## config.mk

```make
export PLATFORM = asap7
export DESIGN_NAME = mem_pattern_tester
export DESIGN_NICKNAME = d
export VERILOG_FILES = /design/src/rtl/mem_pattern_tester.sv
export SDC_FILE = /design/constraint.sdc
export NUM_CORES = 1
export LEC_CHECK = 0
export ABC_AREA = 0
export BUFFER_PORTS_ARGS = -buffer_cell BUFx2_ASAP7_75t_R
export CAP_MARGIN = 20
export CELL_PAD_IN_SITES_DETAIL_PLACEMENT = 0
export CELL_PAD_IN_SITES_GLOBAL_PLACEMENT = 1
export CORE_MARGIN = 0.5
export CORE_UTILIZATION = 45
export CORNER = WC
export DETAILED_ROUTE_END_ITERATION = 16
export PLACE_DENSITY = 0.85
export SETUP_SLACK_MARGIN = 30.0
export SLEW_MARGIN = 30
export SYNTH_ARGS = -nofsm -noshare
export SYNTH_HDL_FRONTEND = slang
export SYNTH_SLANG_ARGS = --single-unit
```

## constraint.sdc

```tcl
# times in ps, capacitances in fF
create_clock -name clk -period 1834 [get_ports clk]
set_clock_uncertainty 15 [all_clocks]
set_input_delay 183.4 -clock clk [delete_from_list [all_inputs] [get_ports clk]]
set_output_delay 183.4 -clock clk [all_outputs]
set_load 2 [all_outputs]
```

## src/rtl/mem_pattern_tester.sv

```systemverilog
// Memory pattern tester: writes a generated pattern over an address window, reads it back,
// reports the first mismatch and interleaves refresh commands when the refresh timer expires.
module mem_pattern_tester #(
   parameter int FREQ           = 54_000_000,
   parameter int AW             = 25,
   parameter int DW             = 16,
   parameter int REFRESH_CYCLES = 422
) (
   input  logic          clk,
   input  logic          reset,
   input  logic          start,
   input  logic [1:0]    mode,
   input  logic [AW-1:0] base_addr,
   input  logic [AW-1:0] length,
   output logic [AW-1:0] mem_addr,
   output logic [DW-1:0] mem_din,
   output logic          mem_wr,
   output logic          mem_rd,
   output logic          mem_refresh,
   input  logic [DW-1:0] mem_dout,
   input  logic          mem_data_ready,
   input  logic          mem_busy,
   output logic          busy,
   output logic          done,
   output logic          error,
   output logic [AW-1:0] err_addr,
   output logic [DW-1:0] err_expected,
   output logic [DW-1:0] err_actual,
   output logic [23:0]   refresh_count,
   output logic [7:0]    max_latency
);

   localparam logic [2:0] IDLE     = 3'd0;
   localparam logic [2:0] WR_ISSUE = 3'd1;
   localparam logic [2:0] WR_WAIT  = 3'd2;
   localparam logic [2:0] RD_ISSUE = 3'd3;
   localparam logic [2:0] RD_WAIT  = 3'd4;
   localparam logic [2:0] REF_WAIT = 3'd5;
   localparam logic [2:0] FINISH   = 3'd6;

   localparam int            TW      = $clog2(2 * REFRESH_CYCLES);
   localparam logic [TW-1:0] REF_INT = TW'(REFRESH_CYCLES);
   localparam logic [TW-1:0] TMR_MAX = TW'(2 * REFRESH_CYCLES - 1);

   if ((DW < 4) || (FREQ < 1) || (REFRESH_CYCLES < 1)) begin : g_bad_param
      $error("mem_pattern_tester: DW must be >= 4, FREQ and REFRESH_CYCLES positive");
   end

   // Expected data word for address a under pattern m
   function automatic logic [DW-1:0] pattern_f(input logic [1:0] m, input logic [AW-1:0] a);
      logic [AW+DW-1:0] ext_s;
      logic [DW-1:0]    xor_s;
      logic [DW-1:0]    chk_s;
      ext_s = {{DW{1'b0}}, a};
      xor_s = ext_s[DW-1:0] ^ DW'(ext_s >> DW);
      for (int i = 0; i < DW; i++) begin
         chk_s[i] = ((i % 2) == 0) ^ a[0];
      end
      case (m)
         2'd0:    return xor_s;
         2'd1:    return ~xor_s;
         2'd2:    return DW'(1'b1) << (a % AW'(DW));
         2'd3:    return chk_s;
         default: return xor_s;
      endcase
   endfunction

   logic [2:0]    state_r;
   logic [1:0]    mode_r;
   logic [AW-1:0] base_r;
   logic [AW-1:0] len_r;
   logic [AW-1:0] addr_r;
   logic [AW-1:0] cnt_r;
   logic          rd_phase_r;
   logic [TW-1:0] tmr_r;
   logic [7:0]    lat_r;
   logic          got_r;
   logic [DW-1:0] cap_r;

   logic [2:0]    state_nx_s;
   logic          issue_cmd_s;
   logic          issue_ref_s;
   logic          cmd_done_s;
   logic          mismatch_s;
   logic          wait_done_s;
   logic          last_s;
   logic          ref_needed_s;
   logic          have_s;
   logic          in_wait_s;
   logic [DW-1:0] exp_s;
   logic [DW-1:0] act_s;
   logic [TW-1:0] tmr_inc_s;
   logic [7:0]    lat_inc_s;

   // The strobe cycle itself never counts as completion, whatever mem_busy says
   assign wait_done_s  = !(mem_wr || mem_rd || mem_refresh) && !mem_busy;
   assign last_s       = (cnt_r == AW'(1'b1));
   assign ref_needed_s = (tmr_r >= REF_INT);
   assign exp_s        = pattern_f(mode_r, addr_r);
   assign have_s       = mem_data_ready || got_r;
   assign act_s        = mem_data_ready ? mem_dout : (got_r ? cap_r : {DW{1'b0}});
   assign in_wait_s    = (state_r == WR_WAIT) || (state_r == RD_WAIT) || (state_r == REF_WAIT);
   assign tmr_inc_s    = ((state_r != IDLE) && (state_r != FINISH) && (tmr_r != TMR_MAX)) ?
                         tmr_r + TW'(1'b1) : tmr_r;
   assign lat_inc_s    = (lat_r == 8'hFF) ? lat_r : lat_r + 8'd1;

   // Next-state and command decision
   always_comb begin
      state_nx_s  = state_r;
      issue_cmd_s = 1'b0;
      issue_ref_s = 1'b0;
      cmd_done_s  = 1'b0;
      mismatch_s  = 1'b0;
      case (state_r)
         IDLE: begin
            if (start) begin
               state_nx_s = (length == {AW{1'b0}}) ? FINISH : WR_ISSUE;
            end else begin
               state_nx_s = IDLE;
            end
         end
         WR_ISSUE, RD_ISSUE: begin
            if (mem_busy) begin
               state_nx_s = state_r;
            end else if (ref_needed_s) begin
               issue_ref_s = 1'b1;
               state_nx_s  = REF_WAIT;
            end else begin
               issue_cmd_s = 1'b1;
               state_nx_s  = (state_r == WR_ISSUE) ? WR_WAIT : RD_WAIT;
            end
         end
         WR_WAIT: begin
            if (wait_done_s) begin
               cmd_done_s = 1'b1;
               state_nx_s = last_s ? RD_ISSUE : WR_ISSUE;
            end else begin
               state_nx_s = WR_WAIT;
            end
         end
         RD_WAIT: begin
            if (wait_done_s) begin
               cmd_done_s = 1'b1;
               mismatch_s = !have_s || (act_s != exp_s);
               state_nx_s = (mismatch_s || last_s) ? FINISH : RD_ISSUE;
            end else begin
               state_nx_s = RD_WAIT;
            end
         end
         REF_WAIT: begin
            if (wait_done_s) begin
               state_nx_s = rd_phase_r ? RD_ISSUE : WR_ISSUE;
            end else begin
               state_nx_s = REF_WAIT;
            end
         end
         FINISH:  state_nx_s = IDLE;
         default: state_nx_s = IDLE;
      endcase
   end

   // Registered state, command strobes and status
   always_ff @(posedge clk) begin
      if (reset) begin
         state_r       <= IDLE;
         mode_r        <= 2'd0;
         base_r        <= {AW{1'b0}};
         len_r         <= {AW{1'b0}};
         addr_r        <= {AW{1'b0}};
         cnt_r         <= {AW{1'b0}};
         rd_phase_r    <= 1'b0;
         tmr_r         <= {TW{1'b0}};
         lat_r         <= 8'd0;
         got_r         <= 1'b0;
         cap_r         <= {DW{1'b0}};
         mem_addr      <= {AW{1'b0}};
         mem_din       <= {DW{1'b0}};
         mem_wr        <= 1'b0;
         mem_rd        <= 1'b0;
         mem_refresh   <= 1'b0;
         busy          <= 1'b0;
         done          <= 1'b0;
         error         <= 1'b0;
         err_addr      <= {AW{1'b0}};
         err_expected  <= {DW{1'b0}};
         err_actual    <= {DW{1'b0}};
         refresh_count <= 24'd0;
         max_latency   <= 8'd0;
      end else begin
         state_r     <= state_nx_s;
         busy        <= (state_nx_s != IDLE);
         done        <= (state_nx_s == FINISH);
         mem_wr      <= issue_cmd_s && !rd_phase_r;
         mem_rd      <= issue_cmd_s && rd_phase_r;
         mem_refresh <= issue_ref_s;
         tmr_r       <= issue_ref_s ? tmr_inc_s - REF_INT : tmr_inc_s;
         if ((state_r == IDLE) && start) begin
            mode_r        <= mode;
            base_r        <= base_addr;
            len_r         <= length;
            addr_r        <= base_addr;
            cnt_r         <= length;
            rd_phase_r    <= 1'b0;
            error         <= 1'b0;
            err_addr      <= {AW{1'b0}};
            err_expected  <= {DW{1'b0}};
            err_actual    <= {DW{1'b0}};
            refresh_count <= 24'd0;
            max_latency   <= 8'd0;
         end
         if (issue_cmd_s) begin
            mem_addr <= addr_r;
            if (!rd_phase_r) mem_din <= exp_s;
            got_r <= 1'b0;
         end
         if (issue_cmd_s || issue_ref_s) lat_r <= 8'd0;
         if (issue_ref_s) refresh_count <= refresh_count + 24'd1;
         if (in_wait_s && !wait_done_s) lat_r <= lat_inc_s;
         if ((state_r == RD_WAIT) && mem_data_ready) begin
            got_r <= 1'b1;
            cap_r <= mem_dout;
         end
         if (cmd_done_s) begin
            if (lat_r > max_latency) max_latency <= lat_r;
            if (last_s) begin
               addr_r     <= base_r;
               cnt_r      <= len_r;
               rd_phase_r <= 1'b1;
            end else begin
               addr_r <= addr_r + AW'(1'b1);
               cnt_r  <= cnt_r - AW'(1'b1);
            end
         end
         if (mismatch_s) begin
            error        <= 1'b1;
            err_addr     <= addr_r;
            err_expected <= exp_s;
            err_actual   <= act_s;
         end
      end
   end

endmodule

```

# After elaboration in Yosys (flattened, before gate mapping)
# Index checks and enable logic that the tools add are counted.
op_classes:
  bitwise: 4
  n_lt_le_gt_ge: 2
  muxes: 53
  n_reduce_logical: 35
  eq_ne: 15
  n_shift: 1
  add_sub_neg: 6
op_table:
  columns: ["op", "count"]
  rows:
  - ["$mux W25", 8]
  - ["$mux W16", 5]
  - ["$pmux W16 S4", 1]
  - ["$mux W24", 2]
  - ["$mux W8", 6]
  - ["$add A25 B1 Y25 const B", 1]
  - ["$eq A25 B1 Y1 const B", 1]
  - ["$logic_not A25 Y1", 1]
  - ["$sub A25 B1 Y25 const B", 1]
  - ["$add A24 B1 Y24 const B", 1]
  - ["$mux W3", 8]
  - ["$mux W10", 2]
  - ["$mux W1", 17]
  - ["$ne A16 B16 Y1", 1]
  - ["$not A16 Y16", 1]
  - ["$shl A1 B4 Y16 const A", 1]
  - ["$xor A16 B9 Y16", 1]
  - ["$pmux W3 S5", 1]
  - ["$add A10 B1 Y10 const B", 1]
  - ["$ge A10 B9 Y1 const B", 1]
  - ["$ne A10 B10 Y1 const B", 1]
  - ["$reduce_bool A2 Y1", 5]
  - ["$sub A10 B9 Y10 const B", 1]
  - ["$eq A3 B3 Y1 const B", 3]
  - ["19 further kinds", 45]
totals:
  input_bits: 73
  regBits: 277
  elab_cells: 140
  output_inout_bits: 136

# Longest topological paths before layout
# Gate-level depths: netlist (run 1).
depth:
  ltp_word: 10
  ltp_mapped: 13
  ltp_nobuf: 9

# Worst setup path before layout (run 1)
# OpenSTA, ideal clock, no wires.
synth_timing:
  path_kind: "flip-flop to flip-flop"
  startpoint: "register addr_r[4]"
  endpoint: "register addr_r[23]"
  required_ps: 1791.7
  synth_period_minus_slack_ps: 760.0
  n_path_buf: 3
  setup_slack_ps: 1074.0
  path_stages_with_launch: 12
  t_arrival_ps: 717.7
  setup_time_ps: 27.3
  path_cell_list: "DFFHQNx1 > BUFx3 > OR5x1 > OR5x1 > OR3x1 > OR4x1 > OR4x1 > BUFx3 > OR3x1 > XOR2x2 > OA211x2 > BUFx3"
synth_between:
  elab_chain_len: 3
synth_lines:
  columns: ["item", "line_no", "source"]
  rows:
  - ["start, declared", "72", "logic [AW-1:0] addr_r;"]
  - ["start signal, assigned", "169", "addr_r <= {AW{1'b0}};"]
  - ["start signal, assigned", "201", "addr_r <= base_addr;"]
  - ["start signal, assigned", "226", "addr_r <= base_r;"]
  - ["$add A25 B1 Y25", "230", "addr_r <= addr_r + AW'(1'b1);"]
  - ["$mux W25", "225", "if (last_s) begin"]
  - ["$mux W25", "223", "if (cmd_done_s) begin"]
# Every way passes these cells.
# A chain may end at the register's enable or synchronous reset.

# Final worst setup path (run 1)
layout_timing:
  startpoint: "register mode_r[1]"
  endpoint: "register err_addr[12]"
layout_between:
  elab_chain_len: 7
  word_cells_on_any_way: 11
  cone_classes: "4 x eq/ne; 4 x mux; 3 x reduce/logical"
layout_lines:
  columns: ["item", "line_no", "source"]
  rows:
  - ["start, declared", "69", "logic [1:0] mode_r;"]
  - ["start signal, assigned", "198", "mode_r <= mode;"]
  - ["$eq A2 B2 Y1, or another cell as far along", null, null]
  - ["$pmux W16 S4 (*)", "59", "case (m)"]
  - ["$ne A16 B16 Y1 (*)", "144", "mismatch_s = !have_s || (act_s != exp_s);"]
  - ["$logic_or A1 B1 Y1 (*)", "144", null]
  - ["$mux W1 (*)", "142", "if (wait_done_s) begin"]
  - ["$mux W1 (*)", "114", "case (state_r)"]
  - ["$mux W25 / $reduce_bool A2 Y1 (equally long branches)", null, null]
  - ["end signal, assigned", "184", "err_addr <= {AW{1'b0}};"]
  - ["end signal, assigned", "205", "err_addr <= {AW{1'b0}};"]
  - ["end signal, assigned", "236", "err_addr <= addr_r;"]
  - ["end, declared", "26", "output logic [AW-1:0] err_addr,"]
# Every way passes the cells marked *; elsewhere a longest branch is shown, timed or not.

==> results.toml, run 1 <==
[outcome]
status = "finished clean"

[clocking]
cts_sinks = 277
cts_resized = 0
cts_root_buf = "BUFx8"
ctsLongestPathBuffers = 3
htree_num_levels = 1
postCtsSetupRepairBufs = 0
cts_tree = "built"
cts_buffers = 18
ctsHoldBuffers = 0
insertion_delay_ps = 129
path_clk_slew_ps = 23

[synthesis]
ys_seq_area_share_pct = 36.4
synth_common_cells = "277 x DFFHQNx1, 207 x INVx1, 198 x BUFx2, 144 x OR3x1, 138 x NAND2x1"
mappedNetlistArea_um2 = 222
yosys_warnings = 1
synth_seq_cells = 277
syn_avg_cell_area_um2 = 0.124
syn-num-nets = 1863
ys.flop_type = "DFFHQNx1"
synth_top_cell_by_area = "DFFHQNx1"
synthArstFlopShare_pct = 0
synth_top_area_share_pct = 36.4
yosysMostFrequentCell = "DFFHQNx1"
ys_top_cells_by_area = "DFFHQNx1 36%, BUFx2 6.5%, OR3x1 5.7%"
synth.distinct_cells = 38
netlist_instances = 1790

[power_and_ir_drop]
p_leak_nw = 3090
power.density_nw_per_um2 = 1670
seqPwrFrac_pct = 44.6
intPower_w = 0.000278
switchingPower_w = 0.000119
sw_frac_of_total_pct = 29.8
pwr-share-clk_pct = 28.0
ir_drop_mv = 0.696
pwr-share-comb_pct = 27.4

[final_layout]
nets = 1920
fillCellCount = 2412
fin_area_um2 = 239
final_core_util_pct = 48.8
diodes = 0
drive_gt1_share_pct = 32.2
seq_area_um2 = 80.8
multi_input_area_um2 = 118
area_delta_synth_final_pct = 7.77

[timing]
final-setup-viol-count = 0
max_slew_margin_pct = 31.6
hold_ws_ps = 69.1
tightestPinTransition_ps = 219
min_period_over_period_pct = 49.1
slew_viol_final = 0
final-hold-violation-count = 0
min_period_ps = 900
setup_tns_ps = 0
max_freq_mhz = 1110
rsz0062_at_grt = "no"
fin_ws_ps = 934

[floorplan]
dieWidth_um = 23.2
die_h_um = 23.2
core_area_um2 = 490
die_area_um2 = 539
boundaryPins = 209
initial_utilization_pct = 45.3
std_cell_rows = 82

[detailed_routing]
antenna_left = 0
drcViolationCount = 0
drtIter0Drc = 445
vias = 15700
vias_per_cell = 7.78
firstDrtPassIters = 4
wl_per_cell_um = 2.43
drt-total-wl_um = 4920

[placement]
place_ws_ps = 924
place_congestion = 0.558
dp_hpwl_um = 3500
placed_cell_area_um2 = 229
place.port_buffers = 208

[critical_path]
cp-startpoint = "mode_r[1]"
start_kind = "flop"
cp-end-kind = "flop"
worstSetupPathType = "flop to flop"
crit_required_ps = 1939
cp_max_fo = 31
worstPathArrival_ps = 1005
worst_r2r_startpoint = "mode_r[1]"

[global_route]
first_global_vias = 14100
grt_max_degree = 118
grt_pass1_wl_um = 7440
grt-ovfl-total = 0
track_usage_pct = 10.7

[run]
maxCapViolCount = 0

[min_path]
holdCritPathClass = "flop to flop"
holdCritStartpoint = "len_r[0]"
==> power by group through the flow <==
| stage | Sequential [W] | Clock (W) | Combinational (W) |
|---|---|---|---|
| finish | 0.000178 | 0.000112 | 0.000109 |
| global route | 0.000179 | 0.000118 | 0.000114 |
| CTS | 0.000178 | 0.000113 | 0.000107 |
| detailed placement | 0.000183 | 0 | 0.000107 |
| global placement | 0.000183 | 0 | 0.000106 |
| floorplan | 0.000176 | 0 | 0.000101 |
==> path summary, 6_finish.rpt <==
check / slack (ps) / end / depth (start not counted)
max reg2reg: 934 / err_addr[12] / 10
max: 934 / err_addr[12] / 10
min reg2reg: 69 / len_r[0] / 1
min: 69 / len_r[0] / 1
==> logic make-up after synthesis <==
group	synth area share, %
adder cells (fa/ha/maj)	0.0591
flip-flops	36.4
AND/OR/NAND/NOR	23.4
XOR/XNOR	5.43
buffers and inverters	10.7
AO/OA/AOI/OAI	24.0
==> placed cells by master, fill, tap and decap left out, types with 9 or more instances in the layout <==
master and instances:
DFFHQNx1 276, BUFx2 217, INVx1 206, OR3x1 144
NAND2x1 138, AO21x1 114, OA211x2 105, AND3x1 86
NOR2x1 81, OA21x2 60, AOI211x1 50, XNOR2x2 45
AND2x2 40, AOI21x1 35, OR4x1 30, OR2x2 29
XOR2x2 28, OAI21x1 25, BUFx16f 21, AND4x1 13
AO221x1 13, OAI22x1 9
==> per-layer routing <==
layer  global-route usage [%]  wire (um)
M7                          0          0
M6                          0          0
M5                       2.28        160
M4                       1.92        367
M3                       21.8       2420
M2                       26.0       1980
==> per-stage QoR <==
| stage | cells | total power, W |
|---|---|---|
| CTS | 2009 | 0.000398 |
| detailed placement | 1979 | 0.000290 |
| finish | 2021 | 0.000400 |
| floorplan | 1790 | 0.000277 |
| global placement | 1975 | 0.000288 |
| global route | 2021 | 0.000411 |
==> sequential cells by signal, indices dropped and copies added (netlist names), 24 cells and up <==
signal and count:
addr_r 25, base_r 25, cnt_r 25, err_addr 25, len_r 25, mem_addr 25, refresh_count 24
==> worst max-delay path, stage by stage (launching register included) <==
cell and delay (ps):
DFFHQNx1 147, INVx1 131, AND3x1 73, AO32x1 57
OA22x2 41, AND4x1 44, AND5x1 76, AO21x2 100
BUFx2 120, OR3x1 56, NAND2x1 16
==> area by class of cell <==
class / count / share of cell area (%)
Multi-Input combinational cell: 1104 / 49.1
Sequential cell: 277 / 33.7
Timing Repair Buffer: 239 / 8.30
Inverter: 207 / 3.80
Clock buffer: 27 / 2.84
Tap cell: 164 / 2.00
Clock inverter: 3 / 0.219
Note: power is estimated with default switching activity, not from simulation.
==> run 2: changes to the inputs <==
clock period = 870 ps   (was 1834 ps; I/O delays follow)
==> results.toml, run 2 (same netlist as run 1, synthesis figures left out) <==
[timing]
rsz0062_at_grt = "no"
max_freq_mhz = 1270
final-hold-violation-count = 0
setup_tns_ps = 0
min_period_over_period_pct = 90.3
slew_viol_final = 0
final-setup-viol-count = 0
min_period_ps = 786
max_slew_margin_pct = 33.6
hold_ws_ps = 7.41
tightestPinTransition_ps = 213

[power_and_ir_drop]
seqPwrFrac_pct = 43.0
ir_drop_mv = 1.33
switchingPower_w = 0.000255
pwr-share-comb_pct = 27.4
sw_frac_of_total_pct = 29.6
p_leak_nw = 3170
intPower_w = 0.000602
power.total_w = 0.000860
power.density_nw_per_um2 = 3520
pwr-share-clk_pct = 29.6

[global_route]
first_global_vias = 14500
grt-ovfl-total = 0
grt_max_degree = 119
track_usage_pct = 10.8
grt_pass1_wl_um = 7540

[clocking]
cts_root_buf = "BUFx8"
cts_sinks = 277
htree_num_levels = 1
postCtsSetupRepairBufs = 0
ctsLongestPathBuffers = 3
cts_buffers = 18
cts_tree = "built"
insertion_delay_ps = 125
path_clk_slew_ps = 23
cts_resized = 0

[critical_path]
path_cells = "BUFx2, XNOR2x2, OA22x2, XOR2x2, AND4x1, AND5x1, AOI21x1, BUFx6f, OR3x1, NAND2x1"
worstSetupPathType = "flop to flop"
crit_required_ps = 957
cp-end-kind = "flop"
crit_family = "simple AND/OR/NAND/NOR gates"
critPathMaxStageDelay_ps = 130
cp_max_fo = 40
worst_r2r_startpoint = "mode_r[0]"
worstPathArrival_ps = 873
slowest_stage = "DFFHQNx1"
reg2reg_slack_ps = 84
r2r-end = "err_addr[12]"
start_kind = "flop"
worstRegToRegCells = 10
critPathBufInv = 2

[placement]
place_inst = 1990
dp_hpwl_um = 3510
place.port_buffers = 208
placed_cell_area_um2 = 230
place_congestion = 0.584

[final_layout]
diodes = 0
area_delta_synth_final_pct = 10.0
stdcell_count = 2085
nets = 1982
final_cell_mix = "277 x DFFHQNx1, 277 x BUFx2, 206 x INVx1"
fin_area_um2 = 244
drive_gt1_share_pct = 34.4

[detailed_routing]
antenna_left = 0
drcViolationCount = 0
wl_per_cell_um = 2.36
vias_per_cell = 7.64
firstDrtPassIters = 5
vias = 15900
drt-total-wl_um = 4930
drtIter0Drc = 362

[min_path]
worst_hold_path.endpoint = "len_r[5]"
holdCritStartpoint = "length[5]"
holdCritPathClass = "input port to flop"
holdPathStages = 2

[floorplan]
dieWidth_um = 23.2
boundaryPins = 209
std_cell_rows = 82
core_area_um2 = 490
die_area_um2 = 539
die_h_um = 23.2
initial_utilization_pct = 45.3

[run]
maxCapViolCount = 0

[outcome]
status = "finished clean"
==> run 2: cell types whose count changed in the layout (fill, tap and decap cells not counted) <==
| cell | change |
|---|---|
| BUFx12f | -1 |
| BUFx6f | +7 |
| CKINVDCx5p33 | +1 |
| BUFx24 | +1 |
| INVx6 | +2 |
| BUFx16f | -2 |
| BUFx2 | +60 |
| BUFx3 | -2 |
| DFFHQNx2 | -1 |
| DFFHQNx1 | +1 |
| BUFx4f | -2 |
| CKINVDCx11 | -1 |
| BUFx5 | -1 |
| BUFx10 | +2 |
==> run 2: worst max-delay path by stage <==
stage / start / end / slack (ps) / cells after the start
3_3_place_gp: mode_r[0] / err_addr[8] / 118 / 10
6_report: mode_r[0] / err_addr[12] / 84 / 10
3_5_place_dp: mode_r[0] / err_addr[21] / 100 / 10
4_1_cts: mode_r[0] / err_addr[21] / 102 / 10
2_1_floorplan: addr_r[4] / addr_r[23] / 110 / 11
5_1_grt: mode_r[0] / err_addr[22] / 66 / 10
==> run 2: final cells by class <==
| cell class | count | area, um^2 |
|---|---|---|
| fill | 2474 | 246 |
| multi-input combinational | 1104 | 118 |
| sequential | 277 | 80.8 |
| timing repair buffer | 301 | 24.0 |
| inverter | 207 | 9.10 |
| clock buffer | 27 | 7.45 |
| tap | 164 | 4.78 |
| clock inverter | 5 | 0.700 |
==> run 2: what timing repair did <==
action | 4_1_cts | 5_1_grt
setup endpoints to repair | 0 | 0
hold buffers | 50 | 1
endpoints found under the hold margin | 50 | 1
==> run 2: per-stage QoR <==
step | util, % | setup WS [ps]
floorplan | - | 110
global placement | 46.9 | 118
detailed placement | 47.0 | 100
CTS | 49.4 | 102
global route | 49.8 | 65.6
finish | 49.8 | 84.1
==> run 2: metal layers <==
layer	track usage (%)	vias to the layer above	routed length (um)
M1	-	6263	-
M2	26.0	8639	1970
M3	22.2	880	2440
M4	1.93	152	373
M5	2.10	2	146
M6	0	0	2
M7	0	-	0
==> run 2: power groups by stage <==
| stage | combinational [W] | sequential, W | clock (W) |
|---|---|---|---|
| final | 0.000236 | 0.000370 | 0.000254 |
| after global routing | 0.000246 | 0.000372 | 0.000266 |
| after CTS | 0.000233 | 0.000370 | 0.000257 |
| after detailed placement | 0.000229 | 0.000380 | 0 |
| after global placement | 0.000227 | 0.000379 | 0 |
| after floorplan | 0.000211 | 0.000369 | 0 |
==> run 3: changes to the inputs <==
ABC_CLOCK_PERIOD_IN_PS = 870   (was not set)
CORE_MARGIN = 2.5   (was 0.5)
PLACE_DENSITY = 0.87   (was 0.85)
==> results.toml, run 3 (same netlist as run 1, synthesis figures left out) <==
[floorplan]
core_area_um2 = 484
die_area_um2 = 741
std_cell_rows = 81
dieWidth_um = 27.2
die_h_um = 27.2
initial_utilization_pct = 45.9
boundaryPins = 209

[final_layout]
final_common_cell = "DFFHQNx1"
multi_input_area_um2 = 118
diodes = 0
seq_area_um2 = 80.8
drive_gt1_share_pct = 34.4
final_cell_mix = "276 x DFFHQNx1, 272 x BUFx2, 206 x INVx1"
final_core_util_pct = 50.4
fillCellCount = 2446
nets = 1981
area_delta_synth_final_pct = 9.78

[clocking]
insertion_delay_ps = 127
htree_num_levels = 1
cts_root_buf = "BUFx8"
cts_buffers = 18
postCtsSetupRepairBufs = 0
cts_sinks = 277
path_clk_slew_ps = 23
cts_tree = "built"
ctsLongestPathBuffers = 3

[critical_path]
cp_max_fo = 58
worstPathArrival_ps = 873
cp-end-kind = "flop"
start_kind = "flop"
worstSetupPathType = "flop to flop"
reg2reg_slack_ps = 85
crit_required_ps = 958

[power_and_ir_drop]
intPower_w = 0.000590
pwr-share-comb_pct = 27.9
ir_drop_mv = 1.49
power.total_w = 0.000848
seqPwrFrac_pct = 43.8
p_leak_nw = 3160
power.density_nw_per_um2 = 3480
sw_frac_of_total_pct = 30.1
pwr-share-clk_pct = 28.3
switchingPower_w = 0.000255

[detailed_routing]
drtIter0Drc = 378
antenna_left = 0
wl_m2_um = 2130
wl_per_cell_um = 2.62
drt-total-wl_um = 5450
wl_m4_um = 532
vias = 16100
drcViolationCount = 0
wl_m3_um = 2570
firstDrtPassIters = 4
vias_per_cell = 7.75

[global_route]
gr-max-usage-layer = "M2"
m3_usage_pct = 16.8
first_global_vias = 14500
grtUsagem4_pct = 2.66
track_usage_pct = 8.45
grt_use_m2_pct = 19.6
grt_pass1_wl_um = 8120
grt_max_degree = 108
grt-ovfl-total = 0

[outcome]
status = "finished clean"

[timing]
tightestPinTransition_ps = 222
fin_ws_ps = 84.5
slew_viol_final = 0
rsz0062_at_grt = "no"
max_slew_margin_pct = 30.5
min_period_ps = 785
min_period_over_period_pct = 90.3
final-hold-violation-count = 0
final-setup-viol-count = 0
max_freq_mhz = 1270
setup_tns_ps = 0

[placement]
place_congestion = 0.577
place.port_buffers = 208
place_ws_ps = 94.3
dp_hpwl_um = 3940

[min_path]
holdCritPathClass = "input port to flop"

[run]
maxCapViolCount = 0
==> run 3: changes by cell type in the layout (fill, tap and decap cells not counted), moves of 2 or more <==
cell,change
BUFx12f,+2
BUFx5,+2
BUFx6f,-4
BUFx4f,-2
INVx5,+2
BUFx2,-5
BUFx3,+5
==> run 3: metrics by stage <==
step	hold WS, ps	std cells	area (um^2)
after floorplan	66.3	1790	222
after global placement	69.1	1982	230
after detailed placement	68.7	1984	230
after CTS	0.0399	2064	241
after global routing	1.30	2081	244
final	1.53	2081	244
==> run 3: repair_timing <==
item | in CTS | in global routing
endpoints found under the hold margin | 49 | 3
hold buffers | 49 | 3
resized for setup | 0 | 0
==> run 3: final timing paths <==
check | start | to | cells past startpoint
hold reg to reg | len_r[23] | len_r[23] | 1
hold / removal | reset | refresh_count[3] | 2
setup / recovery | mode_r[0] | err_addr[17] | 11
setup reg to reg | mode_r[0] | err_addr[17] | 11
==> run 3: worst max-delay path: stages, from the launching register on <==
cell	delay (ps)
DFFHQNx1	117
BUFx2	98
XNOR2x2	73
XNOR2x2	45
OAI22x1	24
XOR2x2	55
OR5x1	68
NOR2x1	40
AOI21x1	26
BUFx3	86
OR3x1	72
NAND2x1	19
==> run 3: power by group through the flow <==
stage	Combinational (W)	Sequential, W	Clock, W
6_report	0.000236	0.000371	0.000240
5_1_grt	0.000248	0.000373	0.000251
4_1_cts	0.000233	0.000371	0.000243
3_5_place_dp	0.000229	0.000381	0
3_3_place_gp	0.000227	0.000380	0
2_1_floorplan	0.000211	0.000369	0
==> run 3: area by class of cell <==
class | instances | share of cell area [%]
Clock buffer | 25 | 2.79
Tap cell | 162 | 1.94
Timing Repair Buffer | 300 | 9.99
Inverter | 207 | 3.73
Multi-Input combinational cell | 1104 | 48.2
Sequential cell | 277 | 33.1
Clock inverter | 6 | 0.221
==> run 3: per-layer routing <==
layer  vias up  share of wire (%)
M5           0                3.9
M4         156                9.8
M7           -                  0
M3         901                 47
M2        8818                 39
M6           0                  0
M1        6259                  -
